`src/rtl/display_cronometro.sv`:
```
// Stopwatch display driver: converts seconds/tenths to four 7-segment digits
// through a serial double-dabble, with leading-zero blanking and a limit flash.
//
// state    | meaning
// CAPTURA  | latch inputs, clear BCD accumulator, load shift count
// CONVERTE | one double-dabble step per cycle (10 cycles)
// ATUALIZA | register digits/segments, pulse atualizado
module display_cronometro #(
  parameter int HALF_BLINK = 12500000,
  parameter int N_BLINK    = 12
) (
  input  logic       clk,
  input  logic       reset,
  input  logic [9:0] cont_seg,
  input  logic [3:0] cont_dec,
  input  logic       limite,
  output logic [6:0] hex3,
  output logic [6:0] hex2,
  output logic [6:0] hex1,
  output logic [6:0] hex0,
  output logic       dp1,
  output logic [3:0] dig_cent,
  output logic [3:0] dig_dez,
  output logic [3:0] dig_uni,
  output logic [3:0] dig_dec,
  output logic       atualizado
);

  localparam logic [1:0] CAPTURA  = 2'd0;
  localparam logic [1:0] CONVERTE = 2'd1;
  localparam logic [1:0] ATUALIZA = 2'd2;

  localparam int TW = (HALF_BLINK > 1) ? $clog2(HALF_BLINK) : 1;
  localparam int HW = (N_BLINK > 1) ? $clog2(N_BLINK) : 1;
  localparam logic [TW-1:0] HALF_M1 = TW'(HALF_BLINK - 1);
  localparam logic [HW-1:0] N_M1    = HW'(N_BLINK - 1);

  localparam logic [6:0] SEG_BLANK = 7'b1111111;
  localparam logic [6:0] SEG_DASH  = 7'b0111111;

  logic [1:0]  state;
  logic [9:0]  seg_sh;
  logic [3:0]  dec_l;
  logic        invalid_l;
  logic [11:0] bcd;
  logic [11:0] bcd_adj;
  logic [3:0]  sh_cnt;

  logic [6:0]  hex3_r, hex2_r, hex1_r, hex0_r;
  logic        dp_r;

  logic          lim_prev;
  logic          flash_on;
  logic [HW-1:0] half_idx;
  logic [TW-1:0] blink_tmr;
  logic          blank;

  function automatic logic [3:0] dab(input logic [3:0] n);
    return (n >= 4'd5) ? n + 4'd3 : n;
  endfunction

  function automatic logic [6:0] seg7(input logic [3:0] d);
    case (d)
      4'd0: seg7 = 7'b1000000;
      4'd1: seg7 = 7'b1111001;
      4'd2: seg7 = 7'b0100100;
      4'd3: seg7 = 7'b0110000;
      4'd4: seg7 = 7'b0011001;
      4'd5: seg7 = 7'b0010010;
      4'd6: seg7 = 7'b0000010;
      4'd7: seg7 = 7'b1111000;
      4'd8: seg7 = 7'b0000000;
      4'd9: seg7 = 7'b0010000;
      default: seg7 = SEG_BLANK;
    endcase
  endfunction

  assign bcd_adj = {dab(bcd[11:8]), dab(bcd[7:4]), dab(bcd[3:0])};

  always_ff @(posedge clk or negedge reset) begin
    if (!reset) begin
      state     <= CAPTURA;
      seg_sh    <= '0;
      dec_l     <= '0;
      invalid_l <= 1'b0;
      bcd       <= '0;
      sh_cnt    <= '0;
    end else begin
      case (state)
        CAPTURA: begin
          seg_sh    <= cont_seg;
          dec_l     <= cont_dec;
          invalid_l <= (cont_seg > 10'd999) || (cont_dec > 4'd9);
          bcd       <= '0;
          sh_cnt    <= 4'd10;
          state     <= CONVERTE;
        end
        CONVERTE: begin
          bcd    <= {bcd_adj[10:0], seg_sh[9]};
          seg_sh <= {seg_sh[8:0], 1'b0};
          sh_cnt <= sh_cnt - 4'd1;
          if (sh_cnt == 4'd1) state <= ATUALIZA;
        end
        ATUALIZA: state <= CAPTURA;
        default:  state <= CAPTURA;
      endcase
    end
  end

  always_ff @(posedge clk or negedge reset) begin
    if (!reset) begin
      hex3_r     <= SEG_BLANK;
      hex2_r     <= SEG_BLANK;
      hex1_r     <= SEG_BLANK;
      hex0_r     <= SEG_BLANK;
      dp_r       <= 1'b1;
      dig_cent   <= '0;
      dig_dez    <= '0;
      dig_uni    <= '0;
      dig_dec    <= '0;
      atualizado <= 1'b0;
    end else begin
      atualizado <= (state == ATUALIZA);
      if (state == ATUALIZA) begin
        if (invalid_l) begin
          hex3_r   <= SEG_DASH;
          hex2_r   <= SEG_DASH;
          hex1_r   <= SEG_DASH;
          hex0_r   <= SEG_DASH;
          dp_r     <= 1'b1;
          dig_cent <= 4'hF;
          dig_dez  <= 4'hF;
          dig_uni  <= 4'hF;
          dig_dec  <= 4'hF;
        end else begin
          // only leading zeros blank; an inner zero (e.g. 105) stays lit
          hex3_r   <= (bcd[11:8] == 4'd0) ? SEG_BLANK : seg7(bcd[11:8]);
          hex2_r   <= (bcd[11:4] == 8'd0) ? SEG_BLANK : seg7(bcd[7:4]);
          hex1_r   <= seg7(bcd[3:0]);
          hex0_r   <= seg7(dec_l);
          dp_r     <= 1'b0;
          dig_cent <= bcd[11:8];
          dig_dez  <= bcd[7:4];
          dig_uni  <= bcd[3:0];
          dig_dec  <= dec_l;
        end
      end
    end
  end

  // Flash runs independently of the conversion loop; it ends saturated.
  always_ff @(posedge clk or negedge reset) begin
    if (!reset) begin
      lim_prev  <= 1'b0;
      flash_on  <= 1'b0;
      half_idx  <= '0;
      blink_tmr <= '0;
    end else begin
      lim_prev <= limite;
      if (limite && !lim_prev) begin
        flash_on  <= 1'b1;
        half_idx  <= '0;
        blink_tmr <= HALF_M1;
      end else if (flash_on) begin
        if (blink_tmr == '0) begin
          blink_tmr <= HALF_M1;
          if (half_idx == N_M1) flash_on <= 1'b0;
          else                  half_idx <= half_idx + 1'b1;
        end else begin
          blink_tmr <= blink_tmr - 1'b1;
        end
      end
    end
  end

  assign blank = flash_on && !half_idx[0];

  assign hex3 = blank ? SEG_BLANK : hex3_r;
  assign hex2 = blank ? SEG_BLANK : hex2_r;
  assign hex1 = blank ? SEG_BLANK : hex1_r;
  assign hex0 = blank ? SEG_BLANK : hex0_r;
  assign dp1  = blank ? 1'b1 : dp_r;

endmodule

```
`config.mk`:
```
export PLATFORM = asap7
export DESIGN_NAME = display_cronometro
export DESIGN_NICKNAME = d
export VERILOG_FILES = /design/src/rtl/display_cronometro.sv
export SDC_FILE = /design/constraint.sdc
export NUM_CORES = 1
export LEC_CHECK = 0
export CAP_MARGIN = 10
export CORE_AREA = 1 1 13.5 13.7
export CORNER = BC
export DETAILED_ROUTE_END_ITERATION = 6
export DIE_AREA = 0 0 14.5 14.7
export DONT_BUFFER_PORTS = 1
export GPL_ROUTABILITY_DRIVEN = 0
export PLACE_DENSITY = 0.77
export SKIP_LAST_GASP = 1
export SYNTH_ARGS = -nofsm -noshare
export SYNTH_HDL_FRONTEND = slang
export SYNTH_SLANG_ARGS = --single-unit
```
`constraint.sdc`:
```
# times in ps, capacitances in fF
create_clock -name clk -period 220 [get_ports clk]
set_clock_uncertainty 20 [all_clocks]
set_input_delay 44 -clock clk [delete_from_list [all_inputs] [get_ports clk]]
set_output_delay 44 -clock clk [all_outputs]
set_load 5 [all_outputs]
```
# ---- Word level (Yosys, flattened, before mapping)
# Memories as Yosys holds them, arrays and structs flattened.
# Index checks and enable logic that the tools add are counted.
dict set report totals {
  reg_bits 109
  latch_bits 0
  ram_bits 0
  mem_bits_ro 448
  in_bits 17
  out_inout_bits 46
  word_cells 89
  n_memories 4
}
dict set report op_classes {
  addsub 6
  multipliers 0
  div_mod_pow 0
  order_cmp 5
  n_eq_ne 6
  shifts 0
  mux 35
  n_bitwise 0
  n_reduce_logical 13
}
# memory depth word_bits read_ports rd_ports_with_merged_regs write_ports line
set mem_list {}
lappend mem_list {{(name not given)} 16 7 1 0 0 63} ;# case (d)
lappend mem_list {{(name not given)} 16 7 1 0 0 63}
lappend mem_list {{(name not given)} 16 7 1 0 0 63}
lappend mem_list {{(name not given)} 16 7 1 0 0 63}
# cell count
set op_table {}
lappend op_table {{two-way mux 24 bit} 3}
lappend op_table {{two-way mux 7 bit} 10}
lappend op_table {{two-way mux 4 bit} 10}
lappend op_table {{zero test 24 bit} 1}
lappend op_table {{case mux 12 bit (2 select lines)} 1}
lappend op_table {{subtractor 24 x 1 -> 24 bit (second input constant)} 1}
lappend op_table {{case mux 10 bit (2 select lines)} 1}
lappend op_table {{greater-or-equal comparator 4 x 3 -> 1 bit (second input constant)} 3}
lappend op_table {{greater-than comparator 10 bit (second input constant)} 1}
lappend op_table {{adder 4 x 2 -> 4 bit (second input constant)} 2}
lappend op_table {{zero test 8 bit} 1}
lappend op_table {{case mux 4 bit (2 select lines)} 1}
lappend op_table {{two-way mux 1 bit} 6}
lappend op_table {{nonzero test 2 bit} 3}
lappend op_table {{adder 4 x 1 -> 4 bit (second input constant)} 1}
lappend op_table {{equality test 4 x 1 -> 1 bit (second input constant)} 1}
lappend op_table {{equality test 4 bit (second input constant)} 1}
lappend op_table {{greater-than comparator 4 bit (second input constant)} 1}
lappend op_table {{zero test 4 bit} 1}
lappend op_table {{!= test 2 bit (second input constant)} 2}
lappend op_table {{case mux 2 bit (2 select lines)} 1}
lappend op_table {{subtractor 4 x 1 -> 4 bit (second input constant)} 1}
lappend op_table {{adder 3 x 2 -> 3 bit (second input constant)} 1}
lappend op_table {{two-way mux 3 bit} 1}
lappend op_table {{other kinds (8)} 10}

# ---- Depth between registers and ports, before layout
# Gate-level depths: netlist (run 1).
dict set report depth {
  depth_word 5
  mapped_depth 6
  mapped_depth_nobuf 6
}

# ---- Worst setup path before layout (run 1)
# No wires, ideal clock.
dict set report synth_path {
  path_type {reg-to-output}
  from {register flash_on}
  to {output port hex0[0]}
  t_arrival_ps 168.8
  t_required_ps 156.0
  path_slack_ps -12.8
  stages_incl_launch_ff 7
  path_buffers 3
  path_cell_list {DFFASRHQNx1 -> INVx1 -> BUFx2 -> NAND2x1 -> BUFx2 -> BUFx2 -> NAND2x1}
}
dict set report synth_between {
  elab_chain_len 2
}
# element line
set synth_rtl {}
lappend synth_rtl {{start: declaration} 53} ;# logic flash_on;
lappend synth_rtl {{start signal: assignment} 155} ;# flash_on <= 1'b0;
lappend synth_rtl {{start signal: assignment} 161} ;# flash_on <= 1'b1;
lappend synth_rtl {{start signal: assignment} 167} ;# if (half_idx == N_M1) flash_on <= 1'b0;
lappend synth_rtl {{logical AND 1 bit} 176} ;# assign blank = flash_on && !half_idx[0];
lappend synth_rtl {{two-way mux 7 bit} 181} ;# assign hex0 = blank ? SEG_BLANK : hex0_r;
lappend synth_rtl {{end: declaration} 20} ;# output logic [6:0] hex0,
# Every way passes these cells.

# ---- Worst setup path after layout (run 1)
dict set report layout_path {
  from {register flash_on}
  to {output port hex2[1]}
}
dict set report layout_between {
  elab_chain_len 2
}
# element line
set layout_rtl {}
lappend layout_rtl {{logical AND 1 bit} 176}
lappend layout_rtl {{two-way mux 7 bit} 179} ;# assign hex2 = blank ? SEG_BLANK : hex2_r;
lappend layout_rtl {{end: declaration} 18} ;# output logic [6:0] hex2,
# Every way passes these cells.

==> out/qor.yml, run 1 <==
critical_path:
  crit_type: "flip-flop to output pin"
  reg2reg_depth: 5
  rrSetupSlack_ps: 3
  crit_fanout: 6
  start_kind: "flip-flop"
  r2r_end: "half_idx[3]"
  cp.required_ps: 156
  crit_path_end_kind: "output pin"
  rr_startpoint: "blink_tmr[6]"
  crit_arrival_ps: 179
floorplanning:
  die-height_um: 14.7
  core_region_area_sq_um: 155
  die_area_sq_um: 213
  rows: 46
  die_width_um: 14.5
  start_util: 0.563
  ioPinCount: 63
timing:
  hold_violations: 0
  finalSetupViolCount: 29
  min_period_ps: 243
  maxSlewViolCount: 0
  fmax_mhz: 4120
  relSlewSlack: 0.487
  rsz0062_at_grt: "yes"
  finalHoldWorstSlack_ps: 4.71
  fin_ws_ps: -22.7
  tightest_slew_ps: 164
  fin_crit_sh: 1.10
power_and_ir_drop:
  power_frac_clock: 0.277
  power_uw: 1520
  seqPwrFrac: 0.558
  intPower_uw: 1030
  combinationalPowerShare: 0.165
  leakage_uw: 0.0586
  p_sw_uw: 490
  powerDensity_nw_per_um2: 14800
  switching_share: 0.322
  vdd_drop_max_v: 0.00476
synthesis:
  postSynthAreaPerCell_sq_um: 0.150
  ys_ff_latch: 109
  yosysWarnings: 1
  ys_seq_area_frac: 0.474
  synth_cells: 582
  synth.distinct_cells: 37
  syn_area_sq_um: 87.2
clock_tree:
  cts_made_buffers: 9
  htreeDepth: 3
  path_clk_slew_ps: 22
  cts_root_buf: "BUFx4"
  numClockSinks: 109
  cts_tree: "done"
  clk_latency_ps: 51
  cts_max_path_buffers: 2
routing:
  m3_length_um: 915
  drt-pass1-iter-count: 4
  postRouteAntennaNets: 0
  drc: 0
  wl_per_cell_um: 1.95
  viasPerCell: 7.08
  num_vias: 6029
  top_layer: "M5"
  dr_wl_m4_um: 139
  drtIter0Drc: 193
  drt-total-wl_um: 1660
  wl_m2_um: 562
layout:
  seq_area_sq_um: 41.3
  syn_to_final_growth_pct: 17.9
  num-nets-final: 771
  diodes: 0
  multi_input_area_sq_um: 41.5
  drive_gt1_frac: 0.299
  fillers: 760
hold_path:
  min_to: "invalid_l"
  hold_path_depth: 4
  hold_path.class: "input port to flip-flop"
  hold_start: "cont_dec[2]"
job:
  cap_violations: 0
global_routing:
  grt_pass1_wl_um: 2690
  grt_pass1_vias: 5664
  grt_usage: 0.0971
  grt_start_max_net_pins: 110
  grt-ovfl-total: 0
place:
  dp_hpwl_um: 1180
  io_buffer_count: 0
  place_ws_ps: 8.22
outcome:
  status: "complete, but fails checks"
  violations: "negative setup slack"
layout make-up:
cell class | instances | share of cell area
clock buffers | 14 | 0.0156
clock inverters | 2 | 0.00170
inverters | 53 | 0.0227
multi-input cells | 377 | 0.404
flip-flops and latches | 109 | 0.402
well taps | 92 | 0.0261
tie cells | 109 | 0.0464
repair buffers | 95 | 0.0818
registers in the layout, summed over array words and instances, names as in the netlist, 2 cells and up:
| name | count |
|---|---|
| bcd | 12 |
| blink_tmr | 24 |
| dec_l | 4 |
| dig_cent | 4 |
| dig_dec | 4 |
| dig_dez | 4 |
| dig_uni | 4 |
| half_idx | 4 |
| hex0_r | 7 |
| hex1_r | 7 |
| hex2_r | 7 |
| hex3_r | 7 |
| seg_sh | 10 |
| sh_cnt | 4 |
| state | 2 |
worst max path at each step:
stage,cells after the start,from,end
after detailed placement,5,blink_tmr[11],half_idx[3]
after global placement,5,blink_tmr[11],half_idx[3]
after global routing,4,flash_on,hex1[5]
final,5,flash_on,hex2[1]
after CTS,5,flash_on,hex2[3]
after floorplan,6,flash_on,hex0[0]
cells in the mapped netlist (all sizes together):
| master | number | area [sq um] |
|---|---|---|
| DFFASRHQN | 109 | 41.3 |
| OAI22 | 3 | 0.437 |
| AND5 | 7 | 1.17 |
| XOR2 | 11 | 1.78 |
| OR3 | 9 | 0.787 |
| OA211 | 18 | 2.10 |
| AND4 | 18 | 1.87 |
| AOI22 | 27 | 3.94 |
| AO22 | 9 | 1.18 |
| MAJ | 1 | 0.131 |
| OA31 | 1 | 0.219 |
| BUF | 42 | 3.18 |
| NOR2 | 15 | 1.31 |
| XNOR2 | 9 | 1.47 |
| AO221 | 1 | 0.146 |
| TIEHI | 1 | 0.0437 |
| AND3 | 42 | 3.91 |
| INV | 53 | 2.32 |
| OR5 | 1 | 0.117 |
| AO21 | 38 | 3.32 |
| OR4 | 3 | 0.306 |
| NAND2 | 67 | 5.86 |
| OAI21 | 8 | 0.933 |
| OA21 | 27 | 2.76 |
| NAND3 | 1 | 0.160 |
| AOI21 | 28 | 3.27 |
| AND2 | 19 | 1.72 |
| OR2 | 6 | 0.525 |
| AO32 | 8 | 0.933 |
cell families (layout without fill, tap and decap cells):
logic type / after synthesis / count (layout) / share of synthesized area
and+or+nand+nor: 188 / 188 / 0.203
buffers and inverters: 95 / 164 / 0.0630
AOI/OAI and AO/OA: 168 / 168 / 0.221
adders and majority gates: 1 / 1 / 0.00150
other: 1 / 109 / 0.000502
DFF: 109 / 109 / 0.474
xor gates and xnor gates: 20 / 20 / 0.0373
layout by cell type, fill, tap and decap left out, drive strengths merged:
master     count
AND2          19
AND3          42
AND4          18
AND5           7
AO21          38
AO22           9
AO221          1
AO32           8
AOI21         28
AOI22         27
BUF          109
DFFASRHQN    109
INV           55
MAJ            1
NAND2         67
NAND3          1
NOR2          15
OA21          27
OA211         18
OA31           1
OAI21          8
OAI22          3
OR2            6
OR3            9
OR4            3
OR5            1
TIEHI        109
XNOR2          9
XOR2          11
metal layers:
metal | track usage | vias up
M2 | 0.207 | 3400
M7 | 0 | -
M1 | - | 2245
M6 | 0 | 0
M5 | 0.0212 | 0
M4 | 0.0292 | 50
M3 | 0.214 | 334
worst max-delay path, stage by stage, from the launching register on:
cell         delay (ps)
DFFASRHQNx1          50
INVx2                13
NAND2x2              13
BUFx6f               19
NAND2x1              10
BUFx3                18
per-stage QoR:
step                setup TNS [ps]  instances  utilization  area [sq um]
floorplan                        0        690            -          92.6
global placement                 0        794        0.627          97.1
detailed placement               0        794        0.627          97.1
CTS                           -597        848        0.661           102
global route                  -766        851        0.664           103
finish                        -604        851        0.664           103
power by group through the flow:
stage,clock (uW),combinational [uW],sequential [uW]
finish,422,251,848
global route,447,264,855
CTS,427,251,847
detailed placement,0,223,859
global placement,0,220,856
floorplan,0,206,841
timing repair:
| action | 4_1_cts | 5_1_grt |
|---|---|---|
| endpoints found under the hold margin | 135 | 4 |
| cloned | 2 | 0 |
| endpoints found under the setup margin | 29 | 30 |
| hold buffers | 35 | 1 |
| pin swaps | 3 | 4 |
| setup buffers | 1 | 2 |
(Power assumes the default switching activity.)
==> run 2: changes to the inputs <==
- ABC_AREA: default -> 1
- CORE_AREA: 1 1 13.5 13.7 -> 1 1 13.6 13.8
- DIE_AREA: 0 0 14.5 14.7 -> 0 0 14.6 14.8
- MAX_ROUTING_LAYER: default -> M5
- PLACE_DENSITY: 0.77 -> 0.76
- SLEW_MARGIN: default -> 20
==> run 2 against run 1 <==
The run still ends with negative setup slack unresolved. Maximum frequency rose by 2.8%. Area after synthesis rose by 0.74%. Clock power barely moved. Via count rose by 3.3%. Die area rose by 1.4%. Critical path type unchanged. Highest routed layer unchanged.
==> out/qor.yml, run 2 <==
outcome:
  status: "complete, but fails checks"  # unchanged
  violations: "negative setup slack"  # unchanged
critical_path:
  crit_arrival_ps: 172  # was 179 ps
  cp.required_ps: 156  # about the same
  r2r_end: "half_idx[3]"  # unchanged
  crit_path_end_kind: "output pin"  # unchanged
  worst-path-stages: 4  # was 5
  path_delay_family: "flip-flops"  # was buffers and inverters
  rr_startpoint: "blink_tmr[1]"  # was blink_tmr[6]
  crit_buf_inv: 3  # unchanged
  worstPathCellList: "BUFx3 > INVx2 > BUFx4f > AO21x2"  # was INVx2 > NAND2x2 > BUFx6f > NAND2x1 > BUFx3
  slowest_delay_ps: 47  # was 50 ps
  crit_fanout: 5  # was 6
  crit_slowest_cell: "DFFASRHQNx1"  # unchanged
  rrSetupSlack_ps: 7  # was 3 ps
  reg2reg_depth: 8  # was 5
  crit_type: "flip-flop to output pin"  # unchanged
  start_kind: "flip-flop"  # unchanged
  crit_start: "flash_on"  # unchanged
floorplanning:
  core_region_area_sq_um: 159  # was 155 sq um
  ioPinCount: 63  # unchanged
  die_width_um: 14.6  # was 14.5 um
  start_util: 0.553  # was 0.563
  die_area_sq_um: 216  # was 213 sq um
  rows: 47  # was 46
  die-height_um: 14.8  # was 14.7 um
layout:
  top_register: "blink_tmr"  # unchanged
  final_cell_mix: "DFFASRHQNx1, TIEHIx1, INVx1"  # unchanged
  drive_gt1_frac: 0.258  # was 0.299
  largestRegisters: "blink_tmr x24, bcd x12, seg_sh x10"  # unchanged
  largest_reg_flops: 24  # unchanged
  num-nets-final: 827  # was 771
  syn_to_final_growth_pct: 20.0  # was 17.9%
  stdcell_count: 909  # was 851
  diodes: 0  # unchanged
synthesis:
  synth.largest_area_cell: "DFFASRHQNx1"  # unchanged
  synth_xor_area_frac: 0.0237  # was 0.0373
  synth_cells: 605  # was 582
  synth_ff_type: "DFFASRHQNx1"  # unchanged
  ys_ff_latch: 109  # unchanged
  yosys.cell_count.top_type: "DFFASRHQNx1"  # unchanged
  yosysWarnings: 1  # unchanged
  ys_seq_area_frac: 0.470  # was 0.474
  synth_comb_area_leader: "compound AO/OA/AOI/OAI gates"  # unchanged
  synth-async-reset-ratio: 1.00  # unchanged
  synth_compound_area_frac: 0.259  # was 0.221
  yosysTopAreaCellShare: 0.470  # was 0.474
  syn_area_sq_um: 87.8  # was 87.2 sq um
  synth_fa_ha_area_frac: 0  # was 0.00150
  synthSimpleGateAreaFrac: 0.173  # was 0.203
  synth_area_leaders: "DFFASRHQNx1, OAI21x1, AO21x1"  # was DFFASRHQNx1, NAND2x1, AOI22x1
  synth.distinct_cells: 32  # was 37
  yosys-top-cells-count: "DFFASRHQNx1, INVx1, AO21x1, NOR2x1, OAI21x1"  # was DFFASRHQNx1, NAND2x1, INVx1, AND3x1
  postSynthAreaPerCell_sq_um: 0.145  # was 0.150 sq um
global_routing:
  grt_usage: 0.133  # was 0.0971
  grt_start_max_net_pins: 110  # unchanged
  grt-ovfl-total: 0  # unchanged
  grt_pass1_vias: 5880  # was 5664
  grt_pass1_wl_um: 2840  # was 2690 um
clock_tree:
  numClockSinks: 109  # unchanged
  cts_max_path_buffers: 2  # unchanged
  path_clk_slew_ps: 25  # was 22 ps
  cts_made_buffers: 9  # unchanged
  htreeDepth: 3  # unchanged
  cts_tree: "done"  # unchanged
  clk_latency_ps: 51  # about the same
  cts_root_buf: "BUFx4"  # unchanged
hold_path:
  hold_start: "cont_dec[1]"  # was cont_dec[2]
  min_to: "dec_l[1]"  # was invalid_l
  hold_path_depth: 4  # unchanged
  hold_path.class: "input port to flip-flop"  # unchanged
routing:
  drt-pass1-iter-count: 4  # unchanged
  wl_m2_um: 615  # was 562 um
  viasPerCell: 6.85  # was 7.08
  wl_per_cell_um: 1.94  # was 1.95 um
  m3_length_um: 931  # was 915 um
  num_vias: 6230  # was 6029
  drc: 0  # unchanged
  dr_wl_m4_um: 160  # was 139 um
  drt-total-wl_um: 1770  # was 1660 um
  top_layer: "M5"  # unchanged
  postRouteAntennaNets: 0  # unchanged
  drtIter0Drc: 180  # was 193
place:
  io_buffer_count: 0  # unchanged
  placedCellCount: 827  # was 794
  dp_hpwl_um: 1240  # was 1180 um
timing:
  maxSlewViolCount: 0  # unchanged
  rsz0062_at_grt: "yes"  # unchanged
  finalSetupViolCount: 29  # unchanged
  min_period_ps: 236  # was 243 ps
  fmax_mhz: 4240  # was 4120 MHz
  fin_ws_ps: -16.0  # was -22.7 ps
  hold_violations: 0  # unchanged
  tightest_slew_ps: 193  # was 164 ps
  finalSetupTns_ps: -370  # was -604 ps
  relSlewSlack: 0.398  # was 0.487
  fin_crit_sh: 1.07  # was 1.10
power_and_ir_drop:
  seqPwrFrac: 0.479  # was 0.558
  combinationalPowerShare: 0.295  # was 0.165
  switching_share: 0.365  # was 0.322
  p_sw_uw: 677  # was 490 uW
  vdd_drop_max_v: 0.00545  # was 0.00476 V
  leakage_uw: 0.0559  # was 0.0586 uW
  powerDensity_nw_per_um2: 17600  # was 14800 nW/um^2
  intPower_uw: 1180  # was 1030 uW
  power_frac_clock: 0.226  # was 0.277
job:
  cap_violations: 0  # unchanged
run 2: how the worst max path moves through the flow:
stage,endpoint,slack (ps)
2_1_floorplan,blink_tmr[5],0.8
3_3_place_gp,half_idx[0],12
3_5_place_dp,half_idx[0],9
4_1_cts,hex0[3],-13
5_1_grt,hex0[3],-22
6_report,hex0[3],-16
run 2: cell families after synthesis:
group                  Yosys count
AO/OA/AOI/OAI                  197
other                            1
XOR/XNOR                        13
flip-flops                     109
AND/OR/NAND/NOR                159
buffers and inverters          126
run 2: worst min-delay path: stages:
cell    delay (ps)
BUFx2           11
AND3x1          11
BUFx2           12
AO21x1          12
run 2: power groups by stage:
stage | Clock, uW | Sequential, uW | Combinational [uW]
after global routing | 445 | 897 | 569
after global placement | 0 | 905 | 481
final | 419 | 891 | 547
after floorplan | 0 | 895 | 397
after CTS | 424 | 889 | 532
after detailed placement | 0 | 908 | 486
run 2: through the flow:
stage / util / total power [uW] / instance area [sq um] / worst slack, ps / hold WS, ps
finish: 0.663 / 1860 / 105 / -16.0 / 6.46
global route: 0.663 / 1910 / 105 / -21.7 / 4.32
CTS: 0.655 / 1850 / 104 / -12.8 / 0.241
detailed placement: 0.614 / 1390 / 97.7 / 8.77 / 14.3
global placement: 0.614 / 1390 / 97.7 / 11.9 / 14.3
floorplan: - / 1290 / 92.6 / 0.848 / -1.79
run 2: area by class of cell:
type | instances | area [sq um]
Clock buffer | 12 | 1.40
Clock inverter | 4 | 0.554
Fill cell | 799 | 53.6
Inverter | 95 | 4.21
Multi-Input combinational cell | 369 | 40.2
Sequential cell | 109 | 41.3
Tap cell | 94 | 2.74
Tie cell | 109 | 4.77
Timing Repair Buffer | 117 | 10.2
run 2: metal layers:
metal | global-route usage | vias to the layer above
M1 | - | 2319
M3 | 0.221 | 357
M6 | - | 0
M2 | 0.225 | 3498
M4 | 0.0212 | 56
M5 | 0.0310 | 0
M7 | - | -
run 2: what timing repair did:
action / in CTS / in global routing
setup buffers: 4 / 8
hold endpoints to repair: 134 / 7
cloned: 3 / 3
pin swaps: 3 / 8
hold buffers: 46 / 3
setup endpoints to repair: 29 / 36
==> run 3: changes to the inputs <==
- ABC_AREA: 1 -> default
- CORE_AREA: 1 1 13.6 13.8 -> 1 1 13.5 13.7
- DIE_AREA: 0 0 14.6 14.8 -> 0 0 14.5 14.7
- MAX_ROUTING_LAYER: M5 -> default
- PLACE_DENSITY: 0.76 -> 0.77
- TNS_END_PERCENT: default -> 1
==> run 3 against run 2 <==
First-iteration DRC count grew 8.9%. Critical endpoint is now hex0[5]. The flow still finishes with violations (negative setup slack). Maximum frequency fell by 2.9%. Power fell by 18%. Setup slack lost 7.1 ps. Clock-buffer cell count up 2. Critical path type unchanged.
==> out/qor.yml, run 3 (synthesis results as in run 1) <==
layout:
  final_cell_mix: "DFFASRHQNx1, TIEHIx1, INVx1"  # unchanged
  num-nets-final: 769  # was 827
  top_register: "blink_tmr"  # unchanged
  fillers: 760  # was 799
  syn_to_final_growth_pct: 17.6  # was 20.0%
  final_util: 0.662  # was 0.663
  largestRegisters: "blink_tmr x24, bcd x12, seg_sh x10"  # unchanged
  largest_reg_flops: 24  # unchanged
  diodes: 0  # unchanged
  drive_gt1_frac: 0.296  # was 0.258
global_routing:
  grt_usage: 0.0971  # was 0.133
  grt-ovfl-total: 0  # unchanged
  grt_pass1_vias: 5674  # was 5880
  grt_pass1_wl_um: 2690  # was 2840 um
  grt_start_max_net_pins: 110  # unchanged
timing:
  fin_crit_sh: 1.11  # was 1.07
  fmax_mhz: 4110  # was 4240 MHz
  hold_violations: 0  # unchanged
  tightest_slew_ps: 172  # was 193 ps
  maxSlewViolCount: 0  # unchanged
  relSlewSlack: 0.462  # was 0.398
  min_period_ps: 243  # was 236 ps
  finalSetupViolCount: 29  # unchanged
  fin_ws_ps: -23.1  # was -16.0 ps
  rsz0062_at_grt: "yes"  # unchanged
  finalHoldWorstSlack_ps: 4.99  # was 6.46 ps
hold_path:
  hold_path.class: "input port to flip-flop"  # unchanged
routing:
  wl_per_cell_um: 1.95  # was 1.94 um
  wl_m2_um: 567  # was 615 um
  drc: 0  # unchanged
  drt-total-wl_um: 1650  # was 1770 um
  postRouteAntennaNets: 0  # unchanged
  dr_wl_m4_um: 137  # was 160 um
  m3_length_um: 911  # was 931 um
  viasPerCell: 7.17  # was 6.85
  drt-pass1-iter-count: 4  # unchanged
  num_vias: 6086  # was 6230
  drtIter0Drc: 196  # was 180
clock_tree:
  cts_made_buffers: 9  # unchanged
  htreeDepth: 3  # unchanged
  numClockSinks: 109  # unchanged
  cts_root_buf: "BUFx4"  # unchanged
  cts_max_path_buffers: 2  # unchanged
  path_clk_slew_ps: 22  # was 25 ps
  clk_latency_ps: 51  # about the same
  cts_tree: "done"  # unchanged
power_and_ir_drop:
  vdd_drop_max_v: 0.00498  # was 0.00545 V
  leakage_uw: 0.0582  # was 0.0559 uW
  powerDensity_nw_per_um2: 14800  # was 17600 nW/um^2
  power_uw: 1520  # was 1860 uW
floorplanning:
  die_area_sq_um: 213  # was 216 sq um
  ioPinCount: 63  # unchanged
  core_region_area_sq_um: 155  # was 159 sq um
  start_util: 0.563  # was 0.553
  die_width_um: 14.5  # was 14.6 um
  die-height_um: 14.7  # was 14.8 um
  rows: 46  # was 47
critical_path:
  crit_buf_inv: 2  # was 3
  path_delay_family: "flip-flops"  # unchanged
  crit_path_end_kind: "output pin"  # unchanged
  crit_slowest_cell: "DFFASRHQNx1"  # unchanged
  rrSetupSlack_ps: 1  # was 7 ps
  crit_arrival_ps: 179  # was 172 ps
  crit_type: "flip-flop to output pin"  # unchanged
  cp.required_ps: 156  # about the same
  crit_fanout: 9  # was 5
  slowest_delay_ps: 50  # was 47 ps
  cpMostUsedCell: "NAND2x2"
  worstPathCellList: "INVx2 > NAND2x2 > BUFx10 > NAND2x2"  # was BUFx3 > INVx2 > BUFx4f > AO21x2
  start_kind: "flip-flop"  # unchanged
place:
  dp_hpwl_um: 1180  # was 1240 um
  io_buffer_count: 0  # unchanged
outcome:
  violations: "negative setup slack"  # unchanged
  status: "complete, but fails checks"  # unchanged
job:
  cap_violations: 0  # unchanged
[run 3: cell types whose count changed in the layout (fill, tap and decap cells not counted), moves of 13 or more]
| cell | before | now |
|---|---|---|
| AND3x1 | 17 | 40 |
| AND4x1 | 0 | 16 |
| INVx1 | 92 | 52 |
| OAI21x1 | 44 | 8 |
| NOR2x1 | 53 | 15 |
| NAND2x2 | 4 | 19 |
| OA211x2 | 5 | 18 |
| OA21x2 | 13 | 27 |
[run 3: final cells by class]
cell class,instances,area [sq um],share of cell area
Clock buffer,14,1.60,0.0156
Clock inverter,2,0.175,0.00171
Inverter,53,2.33,0.0228
Multi-Input combinational cell,377,41.5,0.404
Sequential cell,109,41.3,0.403
Tap cell,92,2.68,0.0262
Tie cell,109,4.77,0.0465
Timing Repair Buffer,93,8.18,0.0798
[run 3: worst paths after layout]
check                              start      endpoint  cells after the start
max in group asynchronous          reset     hex0_r[5]                      3
min in group asynchronous          reset  blink_tmr[2]                      3
min                          cont_dec[2]     invalid_l                      4
max                             flash_on       hex0[5]                      4
max reg2reg                blink_tmr[11]   half_idx[3]                      5
min reg2reg                    seg_sh[8]     seg_sh[8]                      1
[run 3: timing repair]
action	in CTS	in global routing
hold endpoints to repair	135	4
endpoints found under the setup margin	29	30
hold buffers	35	1
setup buffers	1	0
pin swaps	1	1
cloned	2	0
[run 3: routing by layer]
metal / vias up / global-route usage / share of wire
M2: 3438 / 0.207 / 0.34
M4: 49 / 0.0292 / 0.083
M3: 358 / 0.214 / 0.55
M6: 0 / 0 / 0
M5: 0 / 0.0212 / 0.024
M1: 2241 / - / -
M7: - / 0 / 0
[run 3: worst min-delay path, stage by stage]
cell     delay [ps]
OA21x2           14
OR3x1            19
INVx1             6
AOI21x1           5
[run 3: stage by stage]
step	setup WS (ps)	instance area [sq um]	cells	setup TNS, ps
CTS	-21.7	102	848	-595
finish	-23.1	103	849	-615
global route	-28.5	103	849	-773
floorplan	0.110	92.6	690	0
global placement	10.3	97.1	794	0
detailed placement	8.22	97.1	794	0
[run 3: where the power goes]
part	leakage (uW)	switching [uW]	internal [uW]
logic	0.0440	142	109
registers	0.0128	108	739
clock network	0.00140	240	182
total	0.0582	491	1030
